**src/rtl/ids_pkt_gen_pkg.sv**
```systemverilog
// Shared constants, state encoding and helpers for the ids packet generator.
// Ctrl codes follow the module-header / payload / last-word framing of the ids datapath.
package ids_pkt_gen_pkg;

   localparam logic [7:0] CTRL_HDR     = 8'hFF;
   localparam logic [7:0] CTRL_PAYLOAD = 8'h00;
   localparam logic [7:0] CTRL_LAST    = 8'h01;
   localparam logic [7:0] MIN_LEN      = 8'd2;

   typedef enum logic [1:0] {
      S_IDLE,
      S_HDR,
      S_BODY
   } gen_state_e;

   // Payloads shorter than MIN_LEN are stretched so the body always has a first and last word.
   function automatic logic [7:0] eff_len(input logic [7:0] len);
      return (len < MIN_LEN) ? MIN_LEN : len;
   endfunction

   function automatic logic [15:0] len_bytes(input logic [7:0] len);
      return {5'b0, len, 3'b0};
   endfunction

endpackage

```
**src/rtl/fallthrough_small_fifo.sv**
```systemverilog
// Small first-word-fallthrough FIFO: dout shows the head word whenever empty is low.
// nearly_full asserts with one free slot left, giving the writer a cycle of slack.
module fallthrough_small_fifo #(
   parameter int WIDTH          = 72,
   parameter int MAX_DEPTH_BITS = 2
) (
   input  logic             clk,
   input  logic             reset,
   input  logic [WIDTH-1:0] din,
   input  logic             wr_en,
   input  logic             rd_en,
   output logic [WIDTH-1:0] dout,
   output logic             nearly_full,
   output logic             empty
);

   localparam int DEPTH = 1 << MAX_DEPTH_BITS;

   logic [WIDTH-1:0]          mem [DEPTH];
   logic [MAX_DEPTH_BITS-1:0] rd_ptr, wr_ptr;
   logic [MAX_DEPTH_BITS:0]   count;
   logic                      full, do_wr, do_rd;

   assign full        = (count == (MAX_DEPTH_BITS+1)'(DEPTH));
   assign empty       = (count == '0);
   assign nearly_full = (count >= (MAX_DEPTH_BITS+1)'(DEPTH-1));
   assign do_wr       = wr_en && !full;
   assign do_rd       = rd_en && !empty;
   assign dout        = mem[rd_ptr];

   // NOTE: storage has no reset; validity is tracked by count, so clearing the array buys nothing.
   always_ff @(posedge clk) begin
      if (do_wr) mem[wr_ptr] <= din;
   end

   // NOTE: sequential state uses non-blocking assignments so every register samples pre-edge values.
   always_ff @(posedge clk or posedge reset) begin
      if (reset) begin
         rd_ptr <= '0;
         wr_ptr <= '0;
         count  <= '0;
      end else begin
         if (do_wr) wr_ptr <= wr_ptr + 1'b1;
         if (do_rd) rd_ptr <= rd_ptr + 1'b1;
         case ({do_wr, do_rd})
            2'b10:   count <= count + 1'b1;
            2'b01:   count <= count - 1'b1;
            default: count <= count;
         endcase
      end
   end

endmodule

```
**src/rtl/ids_pkt_gen.sv**
```systemverilog
// Injects generated packets into an upstream packet stream at packet boundaries.
// Upstream words pass through a small FIFO; after each injected packet one pass packet may go first.
module ids_pkt_gen
   import ids_pkt_gen_pkg::*;
#(
   parameter int DATA_WIDTH = 64,
   parameter int CTRL_WIDTH = DATA_WIDTH/8
) (
   input  logic                  clk,
   input  logic                  reset,
   input  logic [DATA_WIDTH-1:0] in_data,
   input  logic [CTRL_WIDTH-1:0] in_ctrl,
   input  logic                  in_wr,
   output logic                  in_rdy,
   output logic [DATA_WIDTH-1:0] out_data,
   output logic [CTRL_WIDTH-1:0] out_ctrl,
   output logic                  out_wr,
   input  logic                  out_rdy,
   input  logic                  gen_start,
   input  logic [7:0]            gen_num_pkts,
   input  logic [7:0]            gen_len,
   input  logic [63:0]           gen_pattern,
   output logic                  gen_busy,
   output logic [31:0]           gen_sent
);

   gen_state_e state, next_state;

   logic [7:0]  remaining, len, idx;
   logic [63:0] pattern;
   logic        pass_in_pkt, slot_pending;

   logic [CTRL_WIDTH+DATA_WIDTH-1:0] fifo_dout;
   logic [CTRL_WIDTH-1:0]            fifo_ctrl;
   logic [DATA_WIDTH-1:0]            fifo_data;
   logic                             fifo_empty, fifo_nearly_full, fifo_rd;

   logic                  launch, pkt_done, start_ok;
   logic [CTRL_WIDTH-1:0] launch_ctrl;
   logic [DATA_WIDTH-1:0] launch_data;

   fallthrough_small_fifo #(
      .WIDTH          (CTRL_WIDTH + DATA_WIDTH),
      .MAX_DEPTH_BITS (2)
   ) u_in_fifo (
      .clk         (clk),
      .reset       (reset),
      .din         ({in_ctrl, in_data}),
      .wr_en       (in_wr),
      .rd_en       (fifo_rd),
      .dout        (fifo_dout),
      .nearly_full (fifo_nearly_full),
      .empty       (fifo_empty)
   );

   assign {fifo_ctrl, fifo_data} = fifo_dout;
   assign in_rdy   = !fifo_nearly_full;
   assign gen_busy = (remaining != '0) || (state != S_IDLE);
   assign start_ok = gen_start && (remaining == '0) && (gen_num_pkts != '0);

   // NOTE: every output of this block gets a default first, so no path can infer a latch.
   always_comb begin
      next_state  = state;
      fifo_rd     = 1'b0;
      launch      = 1'b0;
      pkt_done    = 1'b0;
      launch_ctrl = '0;
      launch_data = '0;
      unique case (state)
         S_IDLE: begin
            // A pending pass slot is honoured only if pass traffic is actually waiting.
            if (remaining != '0 && !pass_in_pkt && !(slot_pending && !fifo_empty)) begin
               next_state = S_HDR;
            end else if (!fifo_empty && out_rdy) begin
               fifo_rd     = 1'b1;
               launch      = 1'b1;
               launch_ctrl = fifo_ctrl;
               launch_data = fifo_data;
            end
         end
         S_HDR: begin
            if (out_rdy) begin
               launch      = 1'b1;
               launch_ctrl = CTRL_WIDTH'(CTRL_HDR);
               launch_data = DATA_WIDTH'(len_bytes(len));
               next_state  = S_BODY;
            end
         end
         S_BODY: begin
            if (out_rdy) begin
               launch      = 1'b1;
               launch_data = (idx == 8'd1) ? DATA_WIDTH'(pattern) : DATA_WIDTH'(idx);
               launch_ctrl = (idx == len) ? CTRL_WIDTH'(CTRL_LAST) : CTRL_WIDTH'(CTRL_PAYLOAD);
               if (idx == len) begin
                  pkt_done   = 1'b1;
                  next_state = S_IDLE;
               end
            end
         end
         default: next_state = S_IDLE;
      endcase
   end

   always_ff @(posedge clk or posedge reset) begin
      if (reset) begin
         state        <= S_IDLE;
         remaining    <= '0;
         len          <= MIN_LEN;
         pattern      <= '0;
         idx          <= '0;
         pass_in_pkt  <= 1'b0;
         slot_pending <= 1'b0;
         gen_sent     <= '0;
         out_wr       <= 1'b0;
         out_data     <= '0;
         out_ctrl     <= '0;
      end else begin
         state  <= next_state;
         out_wr <= launch;
         if (launch) begin
            out_data <= launch_data;
            out_ctrl <= launch_ctrl;
         end

         if (state == S_HDR && out_rdy)                    idx <= 8'd1;
         else if (state == S_BODY && out_rdy && !pkt_done) idx <= idx + 8'd1;

         if (pkt_done) begin
            remaining <= remaining - 8'd1;
            gen_sent  <= gen_sent + 32'd1;
         end else if (start_ok) begin
            remaining <= gen_num_pkts;
            len       <= eff_len(gen_len);
            pattern   <= gen_pattern;
         end

         if (fifo_rd) begin
            if (fifo_ctrl == CTRL_WIDTH'(CTRL_HDR))          pass_in_pkt <= 1'b1;
            else if (fifo_ctrl != CTRL_WIDTH'(CTRL_PAYLOAD)) pass_in_pkt <= 1'b0;
         end

         if (pkt_done)                                          slot_pending <= 1'b1;
         else if (state == S_IDLE && (fifo_empty || fifo_rd))   slot_pending <= 1'b0;
      end
   end

endmodule

```
**config.mk**
```make
export PLATFORM = asap7
export DESIGN_NAME = ids_pkt_gen
export DESIGN_NICKNAME = d
export VERILOG_FILES = /design/src/rtl/ids_pkt_gen_pkg.sv /design/src/rtl/fallthrough_small_fifo.sv /design/src/rtl/ids_pkt_gen.sv
export SDC_FILE = /design/constraint.sdc
export NUM_CORES = 1
export LEC_CHECK = 0
export BUFFER_PORTS_ARGS = -buffer_cell BUFx3_ASAP7_75t_R
export CAP_MARGIN = 20
export CORE_ASPECT_RATIO = 0.7
export CORE_MARGIN = 0.75
export CORE_UTILIZATION = 50
export CORNER = TC
export DETAILED_ROUTE_END_ITERATION = 10
export PLACE_DENSITY = 0.72
export SYNTH_ARGS = -nofsm -noshare
export SYNTH_HDL_FRONTEND = slang
export SYNTH_SLANG_ARGS = --single-unit
export TNS_END_PERCENT = 20
```
**constraint.sdc**
```tcl
# times in ps, capacitances in fF
create_clock -name clk -period 1960 [get_ports clk]
set_input_delay 490 -clock clk [delete_from_list [all_inputs] [get_ports clk]]
set_output_delay 490 -clock clk [all_outputs]
set_load 2 [all_outputs]
```
# [Word-level counts from Yosys, hierarchy flattened]
# Memory sizes are Yosys's and may differ from the RTL's.
# Index checks and enable logic that the tools add are counted.
[word_totals] regBits=204 mem_bits_rw=288 input_bits=157 output_inout_bits=107 wordCells=110 memories=1
[mem_list] name="u_in_fifo.mem" words=4 word_bits=72 rd=1 rd_clocked_by_memory_dff=0 wr=1 line="fallthrough_small_fifo.sv:19" text="logic [WIDTH-1:0] mem [DEPTH];"
[op_classes] addsub=7 magnitude_cmp=2 eq_ne=12 mux=37 bitwise=1 n_reduce_logical=36
[ops] op="64-bit two-way mux" n=4
[ops] op="64-bit case mux with 3 select lines" n=1
[ops] op="8-bit two-way mux" n=8
[ops] op="32-bit by 1-bit adder with 32-bit output, second input constant" n=1
[ops] op="8-bit case mux with 3 select lines" n=1
[ops] op="8-bit nonzero test" n=3
[ops] op="1-bit two-way mux" n=15
[ops] op="1-bit logical AND" n=12
[ops] op="2-bit nonzero test" n=6
[ops] op="11-bit two-way mux" n=1
[ops] op="8-bit by 1-bit adder with 8-bit output, second input constant" n=1
[ops] op="8-bit by 1-bit equality test with 1-bit output, second input constant" n=1
[ops] op="8-bit equality test" n=1
[ops] op="8-bit equality test, second input constant" n=1
[ops] op="8-bit zero test" n=1
[ops] op="8-bit by 2-bit < comparator with 1-bit output, second input constant" n=1
[ops] op="2-bit two-way mux" n=4
[ops] op="2-bit inequality test, second input constant" n=4
[ops] op="8-bit by 1-bit subtractor with 8-bit output, second input constant" n=1
[ops] op="1-bit zero test" n=6
[ops] op="2-bit case mux with 3 select lines" n=1
[ops] op="3-bit case mux with 2 select lines" n=1
[ops] op="2-bit by 1-bit adder with 2-bit output, second input constant" n=2
[ops] op="2-bit by 1-bit equality test with 1-bit output, second input constant" n=2
[ops] op="other kinds (13)" n=16

# [Logic depth before layout (Yosys ltp)]
# Gate-level depths: netlist of the first run.
[logic_depth] word_depth=11 mapped_depth=9 depth_no_buf=7

# [Cells and area by module]
# Synthesis of the first run repeated with hierarchy kept, for this count alone.
[unflattened] cells_unflattened=2411 hier_area_um2=337.323
[modules_own_cells] module="fallthrough_small_fifo" instances=1 cells_each=1536 area_per_inst_um2=199.367 seq_area_each_um2=86.634
[modules_own_cells] module="ids_pkt_gen" instances=1 cells_each=875 area_per_inst_um2=137.956 seq_area_each_um2=74.679

# [Worst setup path after synthesis of the first run]
# OpenSTA, ideal clock, no wires.
[synth_timing] kind="input-to-reg" from="in out_rdy" to="reg gen_sent[28]" setup_time_ps=26.8 t_arrival_ps=710.3 required_ps=1933.2 setup_slack_ps=1223.0 stages=7 n_path_buf=1 path_cell_list="INVx1 OR3x1 OR3x1 BUFx6f OR4x1 OR4x1 XNOR2x1"
[synth_between] elab_chain_len=2
[synth_lines] item="start: declaration" line="ids_pkt_gen.sv:18" text="input logic out_rdy,"
[synth_lines] item="1-bit two-way mux" line="ids_pkt_gen.sv:90" text="if (out_rdy) begin"
[synth_lines] item="1-bit two-way mux" line="ids_pkt_gen.sv:69" text="unique case (state)"
[synth_lines] item="end signal: assignment" line="ids_pkt_gen.sv:130" text="gen_sent <= gen_sent + 32'd1;"
[synth_lines] item="end: declaration" line="ids_pkt_gen.sv:24" text="output logic [31:0] gen_sent"
# Every way passes these cells.
# A chain may end at the register's enable or synchronous reset.

# [Worst setup path after layout of the first run]
[layout_timing] from="in out_rdy" to="reg pattern[13]"
[layout_between] elab_chain_len=4
[layout_lines] item="1-bit two-way mux" line="ids_pkt_gen.sv:90"
[layout_lines] item="1-bit two-way mux" line="ids_pkt_gen.sv:69"
[layout_lines] item="1-bit NOT (no line)"
[layout_lines] item="2-bit AND reduction (no line)"
[layout_lines] item="end signal: assignment" line="ids_pkt_gen.sv:134" text="pattern <= gen_pattern;"
[layout_lines] item="end: declaration" line="ids_pkt_gen.sv:30" text="logic [63:0] pattern;"
# Every way passes these cells.

==> results.md, run 1 <==
- WL M4: 831 µm
- Leakage power: 0.286 µW
- Share of cells above drive strength 1: 0.309
- Fin crit share: 0.503
- Comb pwr share: 0.451
- Die X: 32.0 µm
- Yosys warns: 1
- Switching share of total power: 0.329
- Post-synth top area share: 0.259
- Total Neg Setup Slack: 0 ps
- Cell with the most instances after synthesis: AO21x1
- Xor and xnor fraction of the mapped netlist area: 0.0308
- Yosys top cell by area: DFFHQNx1
- CP Data Required Time: 2032 ps
- Seq/Total Area, Yosys: 0.497
- CP Cell Sequence: BUFx3, INVx1, OR3x1, OR3x1, NAND2x1, BUFx10, OA21x2
- Register share of total power: 0.404
- Top cells by count, synth: AO21x1, NOR2x1, DFFHQNx1, DFFASRHQNx1, INVx1
- Post-synth top flop: DFFHQNx1
- Clk_skew: 10.6 ps
- Worst Path Buf+Inv: 3
- Initial Utilization: 0.507
- Setup repair after global routing missed its margin: no
- Clk buf depth: 3
- Clk pwr share: 0.146
- Initial DRC Count: 503
- Routability cong.: 0.574
- Hold Crit Class: flop to flop
- Finish-stage setup viols: 0
- First-pass GRT wire length: 10.5 mm
- Antenna diodes: 0
- Grt ovf: 0
- Peak supply drop: 0.00145 V
- Family with the most delay on the worst path: simple AND/OR/NAND/NOR gates
- Status: completed
- Final WL: 6.80 mm
- Main combinational cell family by area after synthesis: compound AO/OA/AOI/OAI gates
- Worst-Skew Late Latency: 99 ps
- Delay of the slowest cell on the worst path: 147 ps
- H-tree depth: 1
- Critical-path maximum fanout: 112
- Clock Pin Slew Worst Setup and Hold Paths: 17 ps
- Worst EP arrival: 1058 ps
- M3 wire length: 3.10 mm
- Crit path kind: primary input to flop
- Final Net Count: 2809
- Top cell by count, worst path: OR3x1
- Cts hold-fix bufs: 0
- Simple-Gate Fraction of Synth Area: 0.193
- Area Overhead vs Synth: 11.7%
- Clock sinks: 492
- PostCTS Resize Cnt: 0
- # port buffers: 263
- DRC viols: 0
- Critical path's slowest cell: NAND2x1
- Compound-Gate Fraction of Synth Area: 0.216
- Worst Hold Path Cells: 1
- Io pins: 264
- Die Y-Extent: 22.8 µm
- WP depth: 7
- Core region area: 640 µm²
- M2 WL: 2.67 mm
- Register area: 161 µm²
- Hold worst-path end: out_data[4]$_DFFE_PP0P_
- Via count: 21600
- Fillers: 3274
- Yosys cell types: 35
- Final hold violations: 0
- Multi-input logic area: 143 µm²
- Flops & latches, synth: 492
- Total routing usage reported by global routing: 0.109
- Max Cap Viol: 0
- Fmax: 1010 MHz
- CP Capture Type: flop
- TritonRoute pass-1 iters: 4
- RR Startpoint: state[1]$_DFFE_PP0P_
- R2R setup slack: 1279 ps
- Share of flip-flops with an asynchronous set or reset: 0.415
- Per-cell routed wire length: 2.37 µm
- Post-Syn Instances: 2303
- Crit path time final: 986 ps
- CTS tree: built
- Antenna-violating nets left: 0
- Reg2reg end: pattern[13]$_DFFE_PP0P_
- Vias per cell: 7.54
- DP HPWL: 4.41 mm
- Net Sw Power: 468 µW
- Worst R2R Path Depth: 5
- Row count: 78
- Root Driver: BUFx8
- Pin count of the biggest net entering global routing: 157
- Buffers inserted during post-CTS setup optimization: 0
- Mapped Avg Cell Area: 0.141 µm²
- Adder-Cell Fraction of Synth Area: 0
- Num CTS Buffers: 25
- Area contributors post-synth: DFFHQNx1, DFFASRHQNx1, AO21x1
- Vias in the first global route: 19400
- Setup crit start kind: primary input
- Die area: 729 µm²
- Pins Over Slew Limit: 0
- Hold Crit Start: out_data[4]$_DFFE_PP0P_
- Pint: 956 µW
- Max transition margin: 0.0211
- Power Density: 3930 nW/µm²
- Netlist Area Pre-Place: 325 µm²
- Design Power: 1420 µW
- Least-Margin Pin Slew: 313 ps
-- flip-flops by register name (all words and copies together), names as in the netlist --
name and cells:
len 8, slot_pending 1, u_in_fifo.count 3, pattern 64
out_wr 1, u_in_fifo.mem 288, idx 8, pass_in_pkt 1
u_in_fifo.wr_ptr 2, gen_sent 32, u_in_fifo.rd_ptr 2, out_ctrl 8
remaining 8, state 2, out_data 64
-- per-stage QoR --
step | setup WS, ps | hold WS (ps) | util | area [µm²] | std cells
6_report | 974 | 57.2 | 0.566 | 363 | 2866
5_1_grt | 986 | 59.5 | 0.566 | 363 | 2866
4_1_cts | 1036 | 57.6 | 0.566 | 363 | 2866
3_5_place_dp | 934 | 58.1 | 0.550 | 352 | 2821
3_3_place_gp | 937 | 57.2 | 0.550 | 352 | 2821
2_1_floorplan | 695 | 54.7 | - | 333 | 2506
-- routing by layer --
metal,vias to the layer above,GRT usage,part of all wire
M3,1373,0.209,0.45
M2,11900,0.273,0.39
M4,220,0.0364,0.12
M7,-,0,0
M6,0,0,0
M1,8133,-,-
M5,2,0.0203,0.031
-- power groups by stage --
stage | logic, µW | clock network [µW] | registers (µW)
3_3_place_gp | 635 | 0 | 582
2_1_floorplan | 557 | 0 | 571
4_1_cts | 643 | 209 | 575
5_1_grt | 674 | 218 | 582
3_5_place_dp | 641 | 0 | 584
6_report | 642 | 207 | 575
-- how the worst max path moves through the flow --
stage	end	startpoint	slack [ps]
6_report	pattern[13]$_DFFE_PP0P_	out_rdy	974
5_1_grt	pattern[47]$_DFFE_PP0P_	out_rdy	986
4_1_cts	pattern[48]$_DFFE_PP0P_	out_rdy	1036
3_5_place_dp	pattern[58]$_DFFE_PP0P_	out_rdy	934
3_3_place_gp	pattern[55]$_DFFE_PP0P_	out_rdy	937
2_1_floorplan	len[1]$_DFFE_PP1P_	reset	695
-- cell families after synthesis --
| kind of cell | count (synthesis) |
|---|---|
| AOI/OAI and AO/OA | 694 |
| xor gates and xnor gates | 62 |
| buffers and inverters | 352 |
| DFF | 492 |
| other | 1 |
| and+or+nand+nor | 702 |
-- final cells by class --
class,count,share of cell area
clock buffers,40,0.0278
inverters,193,0.0236
multi-input cells,1458,0.394
tie cells,204,0.0246
clock inverters,5,0.000965
flip-flops and latches,492,0.445
repair buffers,278,0.0685
well taps,196,0.0158
-- placed cells by master, fill, tap and decap left out, types with 2 or more instances in the layout --
cell	instances
XNOR2x1	4
DFFASRHQNx1	204
OA222x2	62
INVx4	2
OAI21x1	21
BUFx6f	3
AO21x1	435
AO221x1	9
XOR2x2	11
OR3x1	27
OR2x2	79
OA211x2	16
OA21x2	141
TIEHIx1	204
OR5x1	9
INVx2	3
AND4x1	7
AND2x2	143
BUFx3	272
BUFx2	4
BUFx10	6
BUFx24	2
XNOR2x2	47
AOI21x1	7
NOR2x1	291
NAND2x1	88
INVx1	190
BUFx8	3
AND3x1	30
BUFx4f	5
INVx3	2
BUFx16f	22
DFFHQNx1	288
OR4x1	24
Power figures use the tool's default switching activity.
==> inputs of run 2 (changes only) <==
Clock period 1960 ps to 994 ps, I/O delays scaled along.
==> run 2 against run 1 <==
Effect of this change:
- largest cell class unchanged
- clock skew up 1.3 ps
- sequential power up 97%
- sequential cell count unchanged
- critical path depth unchanged
- global-route usage about the same
- clock power up 95%
- first-iteration DRC count down 0.99%
- final area up 0.29%
- clock-buffer cell count down 6
- routed wire length up 0.28%
- utilization up 0.16 points
- non-clock buffer count up 6
==> results.md, run 2 (synthesis results as in run 1) <==
- PostCTS Resize Cnt: 0 (unchanged)
- Share of cells above drive strength 1: 0.311 (+0.00181)
- Most flops, register: u_in_fifo.mem
- M2 WL: 2.70 mm (+1.3%)
- Pin count of the biggest net entering global routing: 158 (+0.64%)
- Family with the most delay on the worst path: simple AND/OR/NAND/NOR gates
- Initial DRC Count: 498 (-0.99%)
- Worst EP arrival: 712 ps (-346 ps)
- H-tree depth: 1 (unchanged)
- Final WL: 6.82 mm (+0.28%)
- DRC viols: 0 (unchanged)
- Buffers inserted during post-CTS setup optimization: 0 (unchanged)
- Die Y-Extent: 22.8 µm (unchanged)
- Design Power: 2810 µW (+97%)
- CTS tree: built
- Hold Crit Start: slot_pending$_DFFE_PP0P_
- Fin crit share: 0.641
- RR Startpoint: state[1]$_DFFE_PP0P_
- Finish-stage setup viols: 0 (unchanged)
- Clk_skew: 11.9 ps (+1.32 ps)
- CP Data Required Time: 1068 ps (-963 ps)
- Row count: 78 (unchanged)
- Most common cell after layout, fill and taps aside: AO21x1
- M4 global-route usage: 0.0318 (-0.00465)
- Most frequent cells in the layout: AO21x1, NOR2x1, DFFHQNx1
- Crit path kind: primary input to flop
- Clock Pin Slew Worst Setup and Hold Paths: 19 ps (+2 ps)
- # port buffers: 263 (unchanged)
- Delay of the slowest cell on the worst path: 135 ps (-12 ps)
- Antenna-violating nets left: 0 (unchanged)
- Peak supply drop: 0.00251 V (+73%)
- Power Density: 7720 nW/µm² (+96%)
- M3 wire length: 3.08 mm (-0.42%)
- Total Neg Setup Slack: 0 ps (unchanged)
- Die area: 729 µm² (unchanged)
- Top flop regs: u_in_fifo.mem (288), out_data (64), pattern (64)
- Leakage power: 0.287 µW (+0.63%)
- DP HPWL: 4.42 mm (+0.20%)
- Setup crit start kind: primary input
- Least-Margin Pin Slew: 295 ps (-18.4 ps)
- First-pass GRT wire length: 10.6 mm (+0.48%)
- Core region area: 640 µm² (unchanged)
- Vias per cell: 7.50 (-0.55%)
- Critical path's slowest cell: NAND2x1
- Largest register FFs: 288 (unchanged)
- Routability cong.: 0.576 (+0.35%)
- Antenna diodes: 0 (unchanged)
- Clock sinks: 492 (unchanged)
- Max transition margin: 0.0787 (+0.0576)
- Cts hold-fix bufs: 0 (unchanged)
- M2 usage: 0.277 (+0.00322)
- WP depth: 7 (unchanged)
- Fmax: 1570 MHz
- Die X: 32.0 µm (unchanged)
- Critical-path maximum fanout: 28 (-75%)
- GR M3 Demand/Resource: 0.208 (-0.000404)
- Vias in the first global route: 19500 (+0.92%)
- Crit path time final: 637 ps
- Io pins: 264 (unchanged)
- Critical Path Source: out_rdy
- Worst R2R Path Depth: 5 (unchanged)
- Area Overhead vs Synth: 12.0%
- Hold Crit Class: flop to flop
- Final hold violations: 0 (unchanged)
- TritonRoute pass-1 iters: 4 (unchanged)
- Setup repair after global routing missed its margin: no
- Via count: 21500 (-0.31%)
- Max Cap Viol: 0 (unchanged)
- WL M4: 785 µm (-5.5%)
- Worst Path Buf+Inv: 3 (unchanged)
- Most used routing layer: M2
- Initial Utilization: 0.507 (unchanged)
- CP Capture Type: flop
- Pins Over Slew Limit: 0 (unchanged)
- CP Cell Sequence: BUFx3, INVx1, OR3x1, OR3x1, NAND2x1, BUFx3, OA21x2
- Worst Hold Path Cells: 1 (unchanged)
- Total routing usage reported by global routing: 0.110 (+0.000315)
- Grt ovf: 0 (unchanged)
- Worst-Skew Late Latency: 100 ps (+2 ps)
- Status: completed
- Per-cell routed wire length: 2.37 µm (about the same)
- Num CTS Buffers: 25 (unchanged)
- Root Driver: BUFx8
- Final Net Count: 2815 (+0.21%)
- Clk buf depth: 3 (unchanged)
## run 2: cell count changes in the layout (fill, tap and decap cells not counted), sizes merged
| cell | delta |
|---|---|
| INV | +6 |
| CKINVDC | +1 |
## run 2: cell type report
cell class	count	area, µm²
fillers	3149	277
well taps	196	5.72
multi-input cells	1458	143
flip-flops and latches	492	161
clock inverters	12	1.25
clock buffers	34	9.19
tie cells	204	8.92
repair buffers	284	25.8
inverters	193	8.57
## run 2: power breakdown
group	internal [µW]	leakage, µW	switching [µW]	total [µW]
clock	200	0.0155	204	404
combinational	705	0.169	565	1270
sequential	968	0.103	164	1130
total	1870	0.287	933	2810
## run 2: worst paths after layout
check                                            to  slack [ps]
min in group asynchronous   gen_sent[9]$_DFFE_PP0P_         157
max in group asynchronous  out_data[61]$_DFFE_PP0P_         624
min                        slot_pending$_DFFE_PP0P_          57
max reg2reg                 pattern[56]$_DFFE_PP0P_         418
min reg2reg                slot_pending$_DFFE_PP0P_          57
max                         pattern[56]$_DFFE_PP0P_         357
## run 2: through the flow
stage                     hold slack (ps)   util  std cells  area, µm²  setup slack [ps]
final                                56.8  0.568       2873        364               357
after global routing                 58.6  0.568       2873        364               353
after CTS                            57.0  0.567       2872        363               372
after detailed placement             57.6  0.551       2826        353               274
after global placement               57.2  0.551       2826        353               282
after floorplan                      54.7      -       2506        333               357
## run 2: routing by layer
metal | up-vias | part of all wire
M2 | 11800 | 0.40
M7 | - | 0
M4 | 217 | 0.12
M1 | 8145 | -
M3 | 1364 | 0.45
M5 | 0 | 0.037
M6 | 0 | 0
